[src/rtl/vs_div_arbiter.sv]
// Shared signed Q-format divider for the vertex-shader lanes: round-robin grant,
// bit-serial restoring division, fixed latency, saturating result.
//   state  | meaning
//   S_IDLE | arbitrate, accept one lane's operands
//   S_LOAD | record sign / zero-divisor, form magnitudes
//   S_DIV  | one quotient bit per cycle, FIXED_WIDTH+FRAC_BITS cycles
//   S_FIX  | saturate / negate into the response register
//   S_RESP | one-cycle resp_valid pulse to the granted lane
module vs_div_arbiter #(
  parameter int FIXED_WIDTH = 16,
  parameter int FRAC_BITS   = 8,
  parameter int NUM_REQ     = 4,
  parameter int REQ_BIT     = 2
) (
  input  logic                           clk,
  input  logic                           reset,
  input  logic [NUM_REQ-1:0]             req_valid,
  input  logic [NUM_REQ*FIXED_WIDTH-1:0] req_dividend,
  input  logic [NUM_REQ*FIXED_WIDTH-1:0] req_divisor,
  output logic [NUM_REQ-1:0]             req_ready,
  output logic [NUM_REQ-1:0]             resp_valid,
  output logic [REQ_BIT-1:0]             resp_tag,
  output logic [FIXED_WIDTH-1:0]         resp_quotient,
  output logic                           resp_div_by_zero,
  output logic                           busy
);

  localparam int N  = FIXED_WIDTH + FRAC_BITS;
  localparam int CW = $clog2(N);
  localparam logic [FIXED_WIDTH-1:0] ONE     = {{(FIXED_WIDTH-1){1'b0}}, 1'b1};
  localparam logic [FIXED_WIDTH-1:0] SAT_POS = {1'b0, {(FIXED_WIDTH-1){1'b1}}};
  localparam logic [FIXED_WIDTH-1:0] SAT_NEG = {1'b1, {(FIXED_WIDTH-1){1'b0}}};
  localparam logic [N-1:0] MAX_POS = {{(FRAC_BITS+1){1'b0}}, {(FIXED_WIDTH-1){1'b1}}};
  localparam logic [N-1:0] MAX_NEG = {{FRAC_BITS{1'b0}}, 1'b1, {(FIXED_WIDTH-1){1'b0}}};
  localparam logic [NUM_REQ-1:0] LANE0 = {{(NUM_REQ-1){1'b0}}, 1'b1};

  typedef enum logic [2:0] {S_IDLE, S_LOAD, S_DIV, S_FIX, S_RESP} state_t;

  state_t state_q, state_d;
  logic [REQ_BIT-1:0]     rr_ptr_q, rr_ptr_d, tag_q, tag_d;
  logic [FIXED_WIDTH-1:0] opa_q, opa_d, opb_q, opb_d, den_q, den_d;
  logic                   neg_q, neg_d, a_neg_q, a_neg_d, dz_q, dz_d;
  logic [N-1:0]           num_q, num_d, quo_q, quo_d;
  logic [FIXED_WIDTH:0]   rem_q, rem_d, trial;
  logic [CW-1:0]          cnt_q, cnt_d;
  logic [FIXED_WIDTH-1:0] quot_q, quot_d, fix_result;
  logic                   flag_q, flag_d;
  logic                   grant_found, handshake;
  logic [REQ_BIT-1:0]     grant_idx;

  function automatic logic [FIXED_WIDTH-1:0] mag(input logic [FIXED_WIDTH-1:0] v);
    return v[FIXED_WIDTH-1] ? (~v + ONE) : v;
  endfunction

  // First requester at or above rr_ptr, wrapping.
  always_comb begin
    grant_found = 1'b0;
    grant_idx   = '0;
    for (int i = 0; i < NUM_REQ; i++) begin
      if (!grant_found && req_valid[(int'(rr_ptr_q) + i) % NUM_REQ]) begin
        grant_found = 1'b1;
        grant_idx   = REQ_BIT'((int'(rr_ptr_q) + i) % NUM_REQ);
      end
    end
  end

  assign handshake = (state_q == S_IDLE) && grant_found && !reset;

  always_ff @(posedge clk) begin
    if (reset) state_q <= S_IDLE;
    else       state_q <= state_d;
  end

  always_comb begin
    state_d = state_q;
    case (state_q)
      S_IDLE:  if (handshake) state_d = S_LOAD;
      S_LOAD:  state_d = S_DIV;
      S_DIV:   if (cnt_q == '0) state_d = S_FIX;
      S_FIX:   state_d = S_RESP;
      S_RESP:  state_d = S_IDLE;
      default: state_d = S_IDLE;
    endcase
  end

  always_comb begin
    req_ready  = handshake ? (LANE0 << grant_idx) : '0;
    resp_valid = (state_q == S_RESP) ? (LANE0 << tag_q) : '0;
    busy       = (state_q != S_IDLE);
  end

  assign resp_tag         = tag_q;
  assign resp_quotient    = quot_q;
  assign resp_div_by_zero = flag_q;
  assign trial            = {rem_q[FIXED_WIDTH-1:0], num_q[N-1]};

  always_comb begin
    if (dz_q)                          fix_result = a_neg_q ? SAT_NEG : SAT_POS;
    else if (!neg_q && quo_q > MAX_POS) fix_result = SAT_POS;
    else if (neg_q && quo_q > MAX_NEG)  fix_result = SAT_NEG;
    else if (neg_q)                     fix_result = ~quo_q[FIXED_WIDTH-1:0] + ONE;
    else                                fix_result = quo_q[FIXED_WIDTH-1:0];
  end

  always_comb begin
    rr_ptr_d = rr_ptr_q;
    tag_d    = tag_q;
    opa_d    = opa_q;
    opb_d    = opb_q;
    den_d    = den_q;
    neg_d    = neg_q;
    a_neg_d  = a_neg_q;
    dz_d     = dz_q;
    num_d    = num_q;
    quo_d    = quo_q;
    rem_d    = rem_q;
    cnt_d    = cnt_q;
    quot_d   = quot_q;
    flag_d   = flag_q;
    case (state_q)
      S_IDLE: if (handshake) begin
        tag_d    = grant_idx;
        opa_d    = req_dividend[int'(grant_idx)*FIXED_WIDTH +: FIXED_WIDTH];
        opb_d    = req_divisor[int'(grant_idx)*FIXED_WIDTH +: FIXED_WIDTH];
        rr_ptr_d = REQ_BIT'((int'(grant_idx) + 1) % NUM_REQ);
      end
      S_LOAD: begin
        neg_d   = opa_q[FIXED_WIDTH-1] ^ opb_q[FIXED_WIDTH-1];
        a_neg_d = opa_q[FIXED_WIDTH-1];
        dz_d    = (opb_q == '0);
        den_d   = mag(opb_q);
        num_d   = {mag(opa_q), {FRAC_BITS{1'b0}}};
        rem_d   = '0;
        quo_d   = '0;
        cnt_d   = CW'(N - 1);
      end
      S_DIV: begin
        num_d = {num_q[N-2:0], 1'b0};
        cnt_d = cnt_q - CW'(1);
        if (trial >= {1'b0, den_q}) begin
          rem_d = trial - {1'b0, den_q};
          quo_d = {quo_q[N-2:0], 1'b1};
        end else begin
          rem_d = trial;
          quo_d = {quo_q[N-2:0], 1'b0};
        end
      end
      S_FIX: begin
        quot_d = fix_result;
        flag_d = dz_q;
      end
      default: ;
    endcase
  end

  always_ff @(posedge clk) begin
    if (reset) begin
      rr_ptr_q <= '0;
      tag_q    <= '0;
      opa_q    <= '0;
      opb_q    <= '0;
      den_q    <= '0;
      neg_q    <= 1'b0;
      a_neg_q  <= 1'b0;
      dz_q     <= 1'b0;
      num_q    <= '0;
      quo_q    <= '0;
      rem_q    <= '0;
      cnt_q    <= '0;
      quot_q   <= '0;
      flag_q   <= 1'b0;
    end else begin
      rr_ptr_q <= rr_ptr_d;
      tag_q    <= tag_d;
      opa_q    <= opa_d;
      opb_q    <= opb_d;
      den_q    <= den_d;
      neg_q    <= neg_d;
      a_neg_q  <= a_neg_d;
      dz_q     <= dz_d;
      num_q    <= num_d;
      quo_q    <= quo_d;
      rem_q    <= rem_d;
      cnt_q    <= cnt_d;
      quot_q   <= quot_d;
      flag_q   <= flag_d;
    end
  end

endmodule

[config.mk]
export PLATFORM = ihp-sg13g2
export DESIGN_NAME = vs_div_arbiter
export DESIGN_NICKNAME = d
export VERILOG_FILES = /design/src/rtl/vs_div_arbiter.sv
export SDC_FILE = /design/constraint.sdc
export NUM_CORES = 1
export LEC_CHECK = 0
export ABC_AREA = 1
export ABC_CLOCK_PERIOD_IN_PS = 2000
export BUFFER_PORTS_ARGS = -buffer_cell sg13g2_buf_2
export CAP_MARGIN = 20
export CORE_MARGIN = 24
export CORE_UTILIZATION = 35
export DETAILED_ROUTE_END_ITERATION = 7
export PLACE_DENSITY = 0.56
export SYNTH_ARGS = -nofsm -noshare
export SYNTH_HDL_FRONTEND = slang
export SYNTH_SLANG_ARGS = --single-unit
[constraint.sdc]
create_clock -name clk -period 2 [get_ports clk]
set_input_delay 0.3 -clock clk [delete_from_list [all_inputs] [get_ports clk]]
set_output_delay 0.3 -clock clk [all_outputs]
set_load 0.01 [all_outputs]
==> After elaboration in Yosys (flattened, before gate mapping) <==
Index checks and enable logic that the tools add are counted.
{ "classes": {"shifts": 4, "n_reduce_logical": 22, "n_mux": 37, "n_eq_ne": 6, "bitwise": 7, "magnitude_cmp": 7, "n_mul": 0, "n_div": 0, "addsub": 9} }
{ "op_table": {"columns": ["op", "count"], "rows": [
  ["$mux 16", 8],
  ["$shiftx 64x7->16", 2],
  ["$pmux 24 s2", 2],
  ["$add 16x1->16 const B", 3],
  ["$not 16->16", 3],
  ["$pmux 16 s2", 1],
  ["$gt 24x15->1 const B", 1],
  ["$gt 24x16->1 const B", 1],
  ["$ge 17x16->1", 1],
  ["$logic_not 16->1", 1],
  ["$sub 16x16->16", 1],
  ["$lt 3x4->1 const B", 3],
  ["$mux 1", 12],
  ["$pmux 3 s4", 1],
  ["$pmux 5 s2", 1],
  ["$bmux 1 s2", 4],
  ["$mux 2", 4],
  ["$mux 4", 2],
  ["$shl 1x2->4 const A", 2],
  ["$logic_and 1x1->1", 7],
  ["$eq 3x2->1 const B", 2],
  ["$mux 3", 2],
  ["$reduce_or 2->1", 3],
  ["$logic_not 1->1", 5],
  ["other kinds (14)", 20]
]} }
{ "word_totals": {"input_bits": 134, "wordCells": 107, "ramBits": 0, "latch_bits": 0, "reg_bits": 144, "mem_count": 0, "rom_bits": 0} }

==> Depth between registers and ports, before layout <==
Gate-level depths: netlist of run 1.
{ "depth": {"word_depth": 18, "mapped_depth": 25, "ltp_nobuf": 24} }

==> Worst setup path after synthesis of run 1 <==
OpenSTA, ideal clock, no wires.
{ "synth_path": {"kind": "register -> register", "from": "register quo_q[0]", "to": "register quot_q[14] (netlist: resp_quotient[14])", "arrival_ps": 1650, "setup_slack_ps": 226, "stages_incl_launch_ff": 21, "setup_time_ps": 124, "path_cell_list": "dfrbpq_1 buf_8 inv_2 nand3_1 or2_1 nor2_2 nand2_2 nor2_2 nand2b_2 nand2b_2 nor2_2 nand2_2 nor2_2 nand2b_2 nand2b_2 nor2_2 a21oi_2 a21oi_2 buf_8 nand3_1 a21oi_1"} }
{ "synth_between": {"elab_chain_len": 6} }
{ "synth_rtl": {"columns": ["item", "line_no", "rtl"], "rows": [
  ["from (decl)", "43", "logic [N-1:0] num_q, num_d, quo_q, quo_d;"],
  ["from (signal assigned)", "182", "quo_q <= quo_d;"],
  ["$not 16->16", "101", "else if (neg_q) fix_result = ~quo_q[FIXED_WIDTH-1:0] + ONE;"],
  ["$add 16x1->16", "101", null],
  ["$mux 16", "101", null],
  ["$mux 16", "100", "else if (neg_q && quo_q > MAX_NEG) fix_result = SAT_NEG;"],
  ["$mux 16 *", "99", "else if (!neg_q && quo_q > MAX_POS) fix_result = SAT_POS;"],
  ["$mux 16 *", "98", "if (dz_q) fix_result = a_neg_q ? SAT_NEG : SAT_POS;"],
  ["to (signal assigned)", "185", "quot_q <= quot_d;"],
  ["to (decl)", "46", "logic [FIXED_WIDTH-1:0] quot_q, quot_d, fix_result;"]
]} }
Mark *: on every way between the ends. The rest lies on a longest branch, timed or not.
A chain may end at the register's enable or synchronous reset.

==> Worst setup path after layout of run 1 <==
{ "layout_path": {"from": "register rr_ptr_q[0]", "to": "output req_ready[1]"} }
{ "layout_between": {"elab_chain_len": 15} }
{ "layout_rtl": {"columns": ["item", "line_no", "rtl"], "rows": [
  ["from (decl)", "40", "logic [REQ_BIT-1:0] rr_ptr_q, rr_ptr_d, tag_q, tag_d;"],
  ["from (signal assigned)", "173", "rr_ptr_q <= rr_ptr_d;"],
  ["$add 2x1->2 / $bmux 1 s2 (equally long branches)", "60, 62", null],
  ["$bmux 1 s2 / $mux 1 (equally long branches)", "60", "if (!grant_found && req_valid[(int'(rr_ptr_q) + i) % NUM_REQ]) begin"],
  ["$mux 1 (implied by the code)", "60", null],
  ["$mux 1 (implied by the code) / $logic_not 1->1 (equally long branches)", "60", null],
  ["$logic_and 1x1->1", "60", null],
  ["$mux 1", "60", null],
  ["$logic_not 1->1", "60", null],
  ["$logic_and 1x1->1", "60", null],
  ["$mux 1", "60", null],
  ["$logic_not 1->1", "60", null],
  ["$logic_and 1x1->1", "60", null],
  ["$mux 1", "60", null],
  ["$logic_and 1x1->1 (2 in series)", "67", "assign handshake = (state_q == S_IDLE) && grant_found && !reset;"],
  ["$mux 4 *", "87", "req_ready = handshake ? (LANE0 << grant_idx) : '0;"],
  ["to (decl)", "20", "output logic [NUM_REQ-1:0] req_ready,"]
]} }
Mark *: on every way between the ends. The rest lies on a longest branch, timed or not. The select of a mux whose other input is x is not followed.

==> impl_metrics.toml, run 1 <==
[timing]
finalHoldViolations = 0
skew_ns = 0.0107
fin_setup_tns_ns = 0
fin_crit_ns = 1.96
rsz0062_at_grt = "yes"
period_share_pct = 98.2
worst_hold_slack_ns = 0.167
setup_viol = 0
worst_pin_slew_ns = 0.400
fmax_mhz = 509
maxSlewHeadroom_pct = 84.1
drv_fanout = 1
drv_slew = 0

[logic_synthesis]
synth_area_um2 = 14700
synth_common_cells = "nand2_1, a21oi_1, dfrbpq_1"
synth_top_area_share_pct = 45.4
yosysTopAreaCell = "dfrbpq_1"
ys.warnings.count = 1
yosys_register_bits = 136
netlist_instances = 1039
ys_types = 33
yosysMostFrequentCell = "nand2_1"
synth_area_per_cell_um2 = 14.1
synthTopCellsByArea = "dfrbpq_1, a21oi_1, nand2_1"
yosysSeqAreaShare_pct = 45.4
synthFlopType = "dfrbpq_1"

[clock_network]
cts_buffers = 49
cts-htree-levels = 5
cts_root_buf = "buf_8"
cts_tree = "built"
cts_sinks = 136
cts.path.max_buffers = 3
clk_latency_ns = 0.37
cts.reportedPaths.clkPinSlew_ns = 0.03

[floorplan]
die_area_um2 = 63900
die-width_um = 253
core_um2 = 41000
start_util_pct = 35.9
row_count = 53
die_y_um = 253
pin_count = 162
taps = 0

[routing]
drtPass1Iterations = 4
vias = 8010
ant_nets = 0
drt_iter0_drc = 308
wirelength_metal2_um = 16800
drcViolationCount = 0
route.metal3.wl_um = 16300
finalWirelength_um = 33300
wl_per_cell_um = 22.5
route.metal4.wl_um = 281
drt-vias-per-instance = 5.40

[run_status]
violations = "max-fanout violations"
status = "complete, but fails checks"

[critical_path]
crit_type = "reg2out"
crit_path_end_kind = "primary output"
start_kind = "flop"
path_max_fanout = 6
critical_path_required_ns = 1.70
cp.arrival_ns = 1.66
r2r_cells = 19

[hold_path]
whs_path_depth = 3
hp-class = "in2reg"

[layout]
num_antenna_cells = 0
final_util_pct = 48.1
fillers = 2516
final_nets = 1612
drive_above_1_share_pct = 21.2
areaGrowthSynthToFinish_pct = 34.1

[place]
port_buffers = 161
globalplace.congestion = 0.610
place_hpwl_um = 26200

[global_routing]
grt_usage_pct = 6.74
grt_first_pass_wirelength_um = 52100
grt_overflow = 0
grt_max_degree = 17
grt_pass1_vias = 8487
antenna_found_initial = 0

[power_and_ir_drop]
power_mw = 14.3
cellPowerDensity_nw_per_um2 = 724
vdd_drop_max_mv = 14.6
leakagePower_nw = 1430

[run]
drv_cap = 0
==> path summary, 6_finish.rpt <==
| path | startpoint | endpoint | slack (ns) |
|---|---|---|---|
| hold reg to reg | state_q[0] | state_q[0] | 0.28 |
| setup reg to reg | quo_q[1] | resp_quotient[9] | 0.05 |
| hold / removal | req_dividend[40] | opa_q[8] | 0.17 |
| setup / recovery | rr_ptr_q[0] | req_ready[1] | 0.04 |
==> layer usage <==
layer | vias to the layer above | GRT usage [%] | part of all wire (%)
Metal4 | 2 | 0 | 0.84
Metal2 | 3537 | 14.8 | 50
Metal1 | 4401 | - | -
Metal5 | - | 0 | 0.0060
Metal3 | 70 | 12.3 | 49
==> metrics by stage <==
step / cell area, um^2 / setup WS, ns / std cells
floorplan: 15700 / 0.226 / 1174
global placement: 17500 / 0.0984 / 1378
detailed placement: 17500 / 0.0335 / 1378
CTS: 19100 / 0.00929 / 1439
global route: 19700 / -0.130 / 1484
finish: 19700 / 0.0364 / 1484
==> power by group <==
group | total (mW) | internal, mW | switching [mW]
sequential | 4.82 | 4.49 | 0.325
combinational | 6.07 | 2.67 | 3.40
clock | 3.37 | 2.38 | 0.989
==> layout make-up <==
| cell class | count | area (um^2) | share of cell area (%) |
|---|---|---|---|
| clock buffer | 49 | 1500 | 7.63 |
| clock inverter | 8 | 43.5 | 0.221 |
| inverter | 74 | 439 | 2.23 |
| multi-input combinational | 759 | 7170 | 36.4 |
| sequential | 136 | 6670 | 33.8 |
| tie | 136 | 987 | 5.01 |
| timing repair buffer | 322 | 2900 | 14.7 |
==> state kept, by name (all words and copies together), names as in the netlist, 3 cells and up <==
name           count
state_q            3
den_q             16
quo_q             24
cnt_q              5
opb_q             16
resp_quotient     16
opa_q             16
rem_q             16
num_q             16
==> what timing repair did <==
| action | in CTS | in global routing |
|---|---|---|
| gates resized for setup | 7 | 54 |
| pin swaps | 2 | 26 |
| setup buffers | 5 | 45 |
| endpoints found under the setup margin | 4 | 65 |
| hold buffers | 0 | 0 |
==> worst max-delay path, stage by stage, from the launching register on <==
cell and delay [ns]:
dfrbpq_2 0.21, buf_2 0.09, xnor2_1 0.10, inv_2 0.05
nand2_1 0.05, o21ai_1 0.12, nor3_2 0.13, inv_2 0.06
nand2_2 0.04, nand2_2 0.07, buf_8 0.09, nor2_2 0.07
inv_2 0.05, nor2_2 0.06, buf_2 0.09
==> layout by cell type (no fill, tap or decap), types with 14 or more instances in the layout <==
cell	Yosys	layout
dfrbpq_1	136	133
nand2_2	7	21
buf_1	58	133
inv_1	71	72
xnor2_1	34	34
buf_16	0	17
tiehi	1	136
nor2b_1	15	14
nand3_1	25	25
a21oi_2	10	15
buf_8	4	44
a22oi_1	56	56
o21ai_1	107	107
nand2_1	160	146
a221oi_1	26	26
nand2b_1	19	18
buf_2	5	173
nor2_2	6	17
a21oi_1	147	142
nor2_1	105	94
==> kinds of logic (layout without fill, tap and decap cells) <==
family | Yosys count | count (layout) | synth area share, %
other | 1 | 136 | 0.0494
and+or+nand+nor | 371 | 371 | 20.2
DFF | 136 | 136 | 45.4
AOI/OAI and AO/OA | 346 | 346 | 23.4
xor gates and xnor gates | 42 | 42 | 4.15
buffers and inverters | 143 | 453 | 6.82
No activity file was read; power rests on OpenSTA's default activity.
==> inputs of run 2 (changes only) <==
- ABC_AREA: 1 -> not set
- PLACE_DENSITY: 0.56 -> 0.55
==> impl_metrics.toml, run 2 <==
[run_status]
status = "complete, but fails checks"
violations = "max-fanout violations"

[clock_network]
cts_tree = "built"
postCtsHoldBufs = 0
cts_root_buf = "buf_8"
cts-htree-levels = 5
cts.path.max_buffers = 3
cts_sinks = 136
cts.reportedPaths.clkPinSlew_ns = 0.03
clk_latency_ns = 0.38
cts_buffers = 49

[run]
drv_cap = 0

[logic_synthesis]
yosysSeqAreaShare_pct = 41.9
synthFlopType = "dfrbpq_1"
ys_types = 38
synth_area_um2 = 15900
yosysTopAreaCell = "dfrbpq_1"
synth_top_area_share_pct = 41.9
netlist_instances = 1036
yosys_register_bits = 136
yosysMostFrequentCell = "dfrbpq_1"
synth_area_per_cell_um2 = 15.4
synthTopCellsByArea = "dfrbpq_1, mux4_1, nand2_1"
synth_common_cells = "dfrbpq_1, nand2_1, nor2_1"
ys.warnings.count = 1

[timing]
fmax_mhz = 533
setup_viol = 0
skew_ns = 0.0156
period_share_pct = 93.9
finalHoldViolations = 0
worst_hold_slack_ns = 0.211
worst_pin_slew_ns = 0.454
drv_fanout = 1
fin_crit_ns = 1.88
drv_slew = 0
maxSlewHeadroom_pct = 81.9

[global_routing]
antenna_found_initial = 0
top_usage_layer = "Metal2"
grt_first_pass_wirelength_um = 52600
grt_util_metal2_pct = 13.9
grt_util_metal3_pct = 12.1
use_metal4_pct = 0
grt_max_degree = 17
grt_overflow = 0
grt_usage_pct = 6.46
grt_pass1_vias = 8510

[critical_path]
cp.arrival_ns = 2.12
r2r_cells = 10
crit_path_end_kind = "flop"
start_kind = "flop"
path_max_fanout = 8
ff2ff_setup_slack_ns = 0.12
reg2reg_to = "rem_q[13]"
r2r-start = "den_q[0]"
critical_path_required_ns = 2.24
crit_type = "reg2reg"

[floorplan]
die_area_um2 = 68300
core_um2 = 44300
pin_count = 162
start_util_pct = 35.9
die_y_um = 261
taps = 0
die-width_um = 261
row_count = 55

[layout]
drive_above_1_share_pct = 16.6
layout_common_cells = "buf_2, dfrbpq_1, tiehi"
fin_area_um2 = 19900
num_antenna_cells = 0
largest_reg_flops = 24
regMostFlops = "quo_q"
areaGrowthSynthToFinish_pct = 25.0
final_cell_count_no_fill = 1398
mostFrequentLayoutCell = "buf_2"
final_nets = 1526
final_util_pct = 44.9

[power_and_ir_drop]
power_mw = 9.76
cellPowerDensity_nw_per_um2 = 490
leakagePower_nw = 1620
p_seq_share_pct = 44.0
switching_share_pct = 23.4
vdd_drop_max_mv = 10.0
netSwitchingPower_mw = 2.28
power.share.combinational_pct = 21.2
power.internal_mw = 7.47
clkPwrFrac_pct = 34.8

[routing]
drcViolationCount = 0
wirelength_metal2_um = 16000
route.metal4.wl_um = 329
finalWirelength_um = 33600
drtPass1Iterations = 5
vias = 7861
ant_nets = 0
drt-vias-per-instance = 5.62
route.metal3.wl_um = 17200
drt_iter0_drc = 342
wl_per_cell_um = 24.0

[place]
postPlaceCellArea_um2 = 18300
globalplace.congestion = 0.615
port_buffers = 161
dpl.cell_count = 1336
place_hpwl_um = 26900

[hold_path]
whs_endpoint = "state_q[0]"
whs_path_depth = 3
hp-class = "in2reg"
hp-start = "reset"
==> run 2: cell types whose count changed after synthesis, sizes merged, moves of 31 or more <==
| cell | change |
|---|---|
| a21oi | -94 |
| inv | -47 |
| nand2 | -44 |
| nor3 | +34 |
| mux4 | +32 |
| buf | +31 |
==> run 2: cells by family (layout without fill, tap and decap cells) <==
kind of cell	count (synthesis)	in the layout	share of synthesized area, %
AND/OR/NAND/NOR	443	443	23.7
AO/OA/AOI/OAI	239	239	15.1
flip-flops	136	136	41.9
buffers and inverters	127	354	6.30
XOR/XNOR	55	55	5.01
multiplexers	35	35	8.00
other	1	136	0.0456
==> run 2: through the flow <==
stage	worst slack (ns)	TNS, ns
after floorplan	0.334	0
final	0.123	0
after global placement	0.142	0
after detailed placement	0.0788	0
after global routing	-0.0115	-0.0179
after CTS	0.0687	0
==> run 2: how the worst max path moves through the flow <==
stage	startpoint	end	depth (start not counted)
3_3_place_gp	den_q[0]	rem_q[2]	9
6_report	den_q[0]	rem_q[13]	10
4_1_cts	den_q[0]	rem_q[2]	9
3_5_place_dp	den_q[0]	rem_q[2]	9
2_1_floorplan	req_valid[0]	opb_q[3]	7
5_1_grt	den_q[0]	rem_q[13]	10
==> run 2: metal layers <==
metal   share of wire, %  vias up
Metal5                 0        -
Metal4              0.98        0
Metal3                51       67
Metal2                48     3439
Metal1                 -     4355
==> run 2: area by class of cell <==
cell class,count,area [um^2]
Clock buffer,49,1500
Clock inverter,8,43.5
Fill cell,2743,24400
Inverter,27,147
Multi-Input combinational cell,772,8260
Sequential cell,136,6660
Tie cell,136,987
Timing Repair Buffer,270,2300
==> run 2: worst max-delay path: stages, from the launching register on <==
cell      delay (ns)
dfrbpq_1        0.18
nor2b_2         0.11
a221oi_1        0.22
a221oi_1        0.21
or4_1           0.26
and3_1          0.12
o21ai_1         0.17
buf_4           0.18
buf_1           0.11
nand4_1         0.13
nand3_1         0.06
==> run 2: repair_timing <==
action / CTS / global route
setup buffers: 0 / 5
setup endpoints to repair: 0 / 12
hold endpoints to repair: 0 / 0
resized for setup: 0 / 3
==> run 2: power by group through the flow <==
stage / clock network, mW / logic (mW) / registers [mW]
after detailed placement: 0 / 2.04 / 4.33
after global routing: 3.60 / 2.30 / 4.33
after global placement: 0 / 2.03 / 4.32
final: 3.39 / 2.07 / 4.29
after CTS: 3.45 / 2.05 / 4.30
after floorplan: 0 / 1.69 / 4.24
==> inputs of run 3 (changes only) <==
- CELL_PAD_IN_SITES_DETAIL_PLACEMENT: not set -> 0
- CELL_PAD_IN_SITES_GLOBAL_PLACEMENT: not set -> 1
- CTS_BUF_LIST: not set -> sg13g2_buf_2
- PLACE_DENSITY: 0.55 -> 0.67
==> impl_metrics.toml, run 3 (synthesis gave the netlist of run 2 again) <==
[run_status]
violations = "max-fanout violations"
status = "complete, but fails checks"

[power_and_ir_drop]
switching_share_pct = 26.3
netSwitchingPower_mw = 1.98
leakagePower_nw = 1660
power_mw = 7.52
p_seq_share_pct = 56.8
cellPowerDensity_nw_per_um2 = 399
power.internal_mw = 5.54
power.share.combinational_pct = 27.1
clkPwrFrac_pct = 16.1
vdd_drop_max_mv = 18.9

[layout]
areaGrowthSynthToFinish_pct = 18.2
drive_above_1_share_pct = 16.9
layout_common_cells = "buf_2, dfrbpq_1, tiehi"
mostFrequentLayoutCell = "buf_2"
regMostFlops = "quo_q"
largest_reg_flops = 24
multi_input_area_um2 = 8260
fillers = 2800
final_nets = 1523
num_antenna_cells = 0
seqCellArea_um2 = 6660
final_util_pct = 42.5

[critical_path]
crit_type = "reg2reg"
path_max_fanout = 8
crit_slowest_cell = "or4_1"
slowest_delay_ns = 0.28
r2r-start = "quo_q[0]"
crit_chain = "or4_1 > nor4_2 > nand3_1 > or2_1 > a21o_1 > a21oi_2 > buf_1 > a21oi_1 > nor2_1"
cp.arrival_ns = 2.12
critPathLaunch = "quo_q[0]"
critical_path_required_ns = 2.30
start_kind = "flop"
crit_path_end_kind = "flop"

[routing]
ant_nets = 0
wl_per_cell_um = 24.3
drtPass1Iterations = 4
finalWirelength_um = 33900
wirelength_metal2_um = 15800
route.metal4.wl_um = 394
drt_iter0_drc = 337
drcViolationCount = 0
route.metal3.wl_um = 17700
vias = 7997
drt-vias-per-instance = 5.73

[global_routing]
grt_overflow = 0
grt_usage_pct = 6.52
grt_max_degree = 17
antenna_found_initial = 1
grt_first_pass_wirelength_um = 53300
grt_pass1_vias = 8703

[timing]
maxSlewHeadroom_pct = 82.1
rsz0062_at_grt = "no"
setup_viol = 0
fin_crit_ns = 1.83
skew_ns = 0.0287
worst_pin_slew_ns = 0.450
drv_slew = 0
fmax_mhz = 548
worst_hold_slack_ns = 0.0735
drv_fanout = 1
finalHoldViolations = 0
fin_setup_tns_ns = 0
period_share_pct = 91.3

[floorplan]
pin_count = 162
row_count = 55
taps = 0
die_y_um = 261
start_util_pct = 35.9
core_um2 = 44300
die_area_um2 = 68300
die-width_um = 261

[place]
place_hpwl_um = 26900
globalplace.congestion = 0.591
port_buffers = 161

[clock_network]
postCtsHoldBufs = 0
cts-htree-levels = 5
cts_tree = "built"
cts_root_buf = "buf_2"
cts.reportedPaths.clkPinSlew_ns = 0.07
cts_buffers = 49
clk_latency_ns = 0.45
cts.path.max_buffers = 3
cts_sinks = 136

[run]
drv_cap = 0

[hold_path]
hp-start = "reset"
hp-class = "in2reg"
==> run 3: changes by cell type in the layout (fill, tap and decap cells not counted), sizes merged <==
cell	previous run	this run
buf	319	316
==> run 3: power by group through the flow <==
stage	clock, mW	sequential [mW]	combinational, mW
final	1.21	4.27	2.04
after global routing	1.39	4.29	2.28
after CTS	1.25	4.27	2.04
after detailed placement	0	4.33	2.03
after global placement	0	4.33	2.03
after floorplan	0	4.24	1.69
==> run 3: area by class of cell <==
type	instances	area share, %
inverters	27	0.781
flip-flops and latches	136	35.4
tie cells	136	5.24
multi-input cells	772	43.9
clock inverters	8	0.231
repair buffers	267	12.1
clock buffers	49	2.36
==> run 3: final timing paths <==
kind | endpoint | slack [ns] | depth (start not counted)
max | resp_quotient[3] | 0.17 | 9
min | cnt_q[1] | 0.07 | 2
min reg2reg | num_q[9] | 0.31 | 2
max reg2reg | resp_quotient[3] | 0.17 | 9
==> run 3: per-layer routing <==
layer   up-vias  GRT usage (%)  share of wire (%)
Metal1     4336              -                  -
Metal2     3587           13.8                 47
Metal3       72           12.4                 52
Metal4        2              0                1.2
Metal5        -              0              0.041
==> run 3: worst max-delay path, delay by kind of cell, from the launching register on <==
kind,cells,cell delay [ns]
compound gates,3,0.38
flops,1,0.26
buf+inv,1,0.18
simple gates,5,0.87
==> run 3: stage by stage <==
| step | cells | worst slack, ns | instance area [um^2] |
|---|---|---|---|
| 2_1_floorplan | 1171 | 0.334 | 16900 |
| 3_3_place_gp | 1336 | 0.152 | 18300 |
| 3_5_place_dp | 1336 | 0.177 | 18300 |
| 4_1_cts | 1393 | 0.135 | 18800 |
| 5_1_grt | 1395 | 0.00184 | 18800 |
| 6_report | 1395 | 0.174 | 18800 |
==> run 3: what timing repair did <==
action	4_1_cts	5_1_grt
gates resized for setup	0	4
hold endpoints to repair	0	0
setup buffers	0	2
endpoints found under the setup margin	0	10
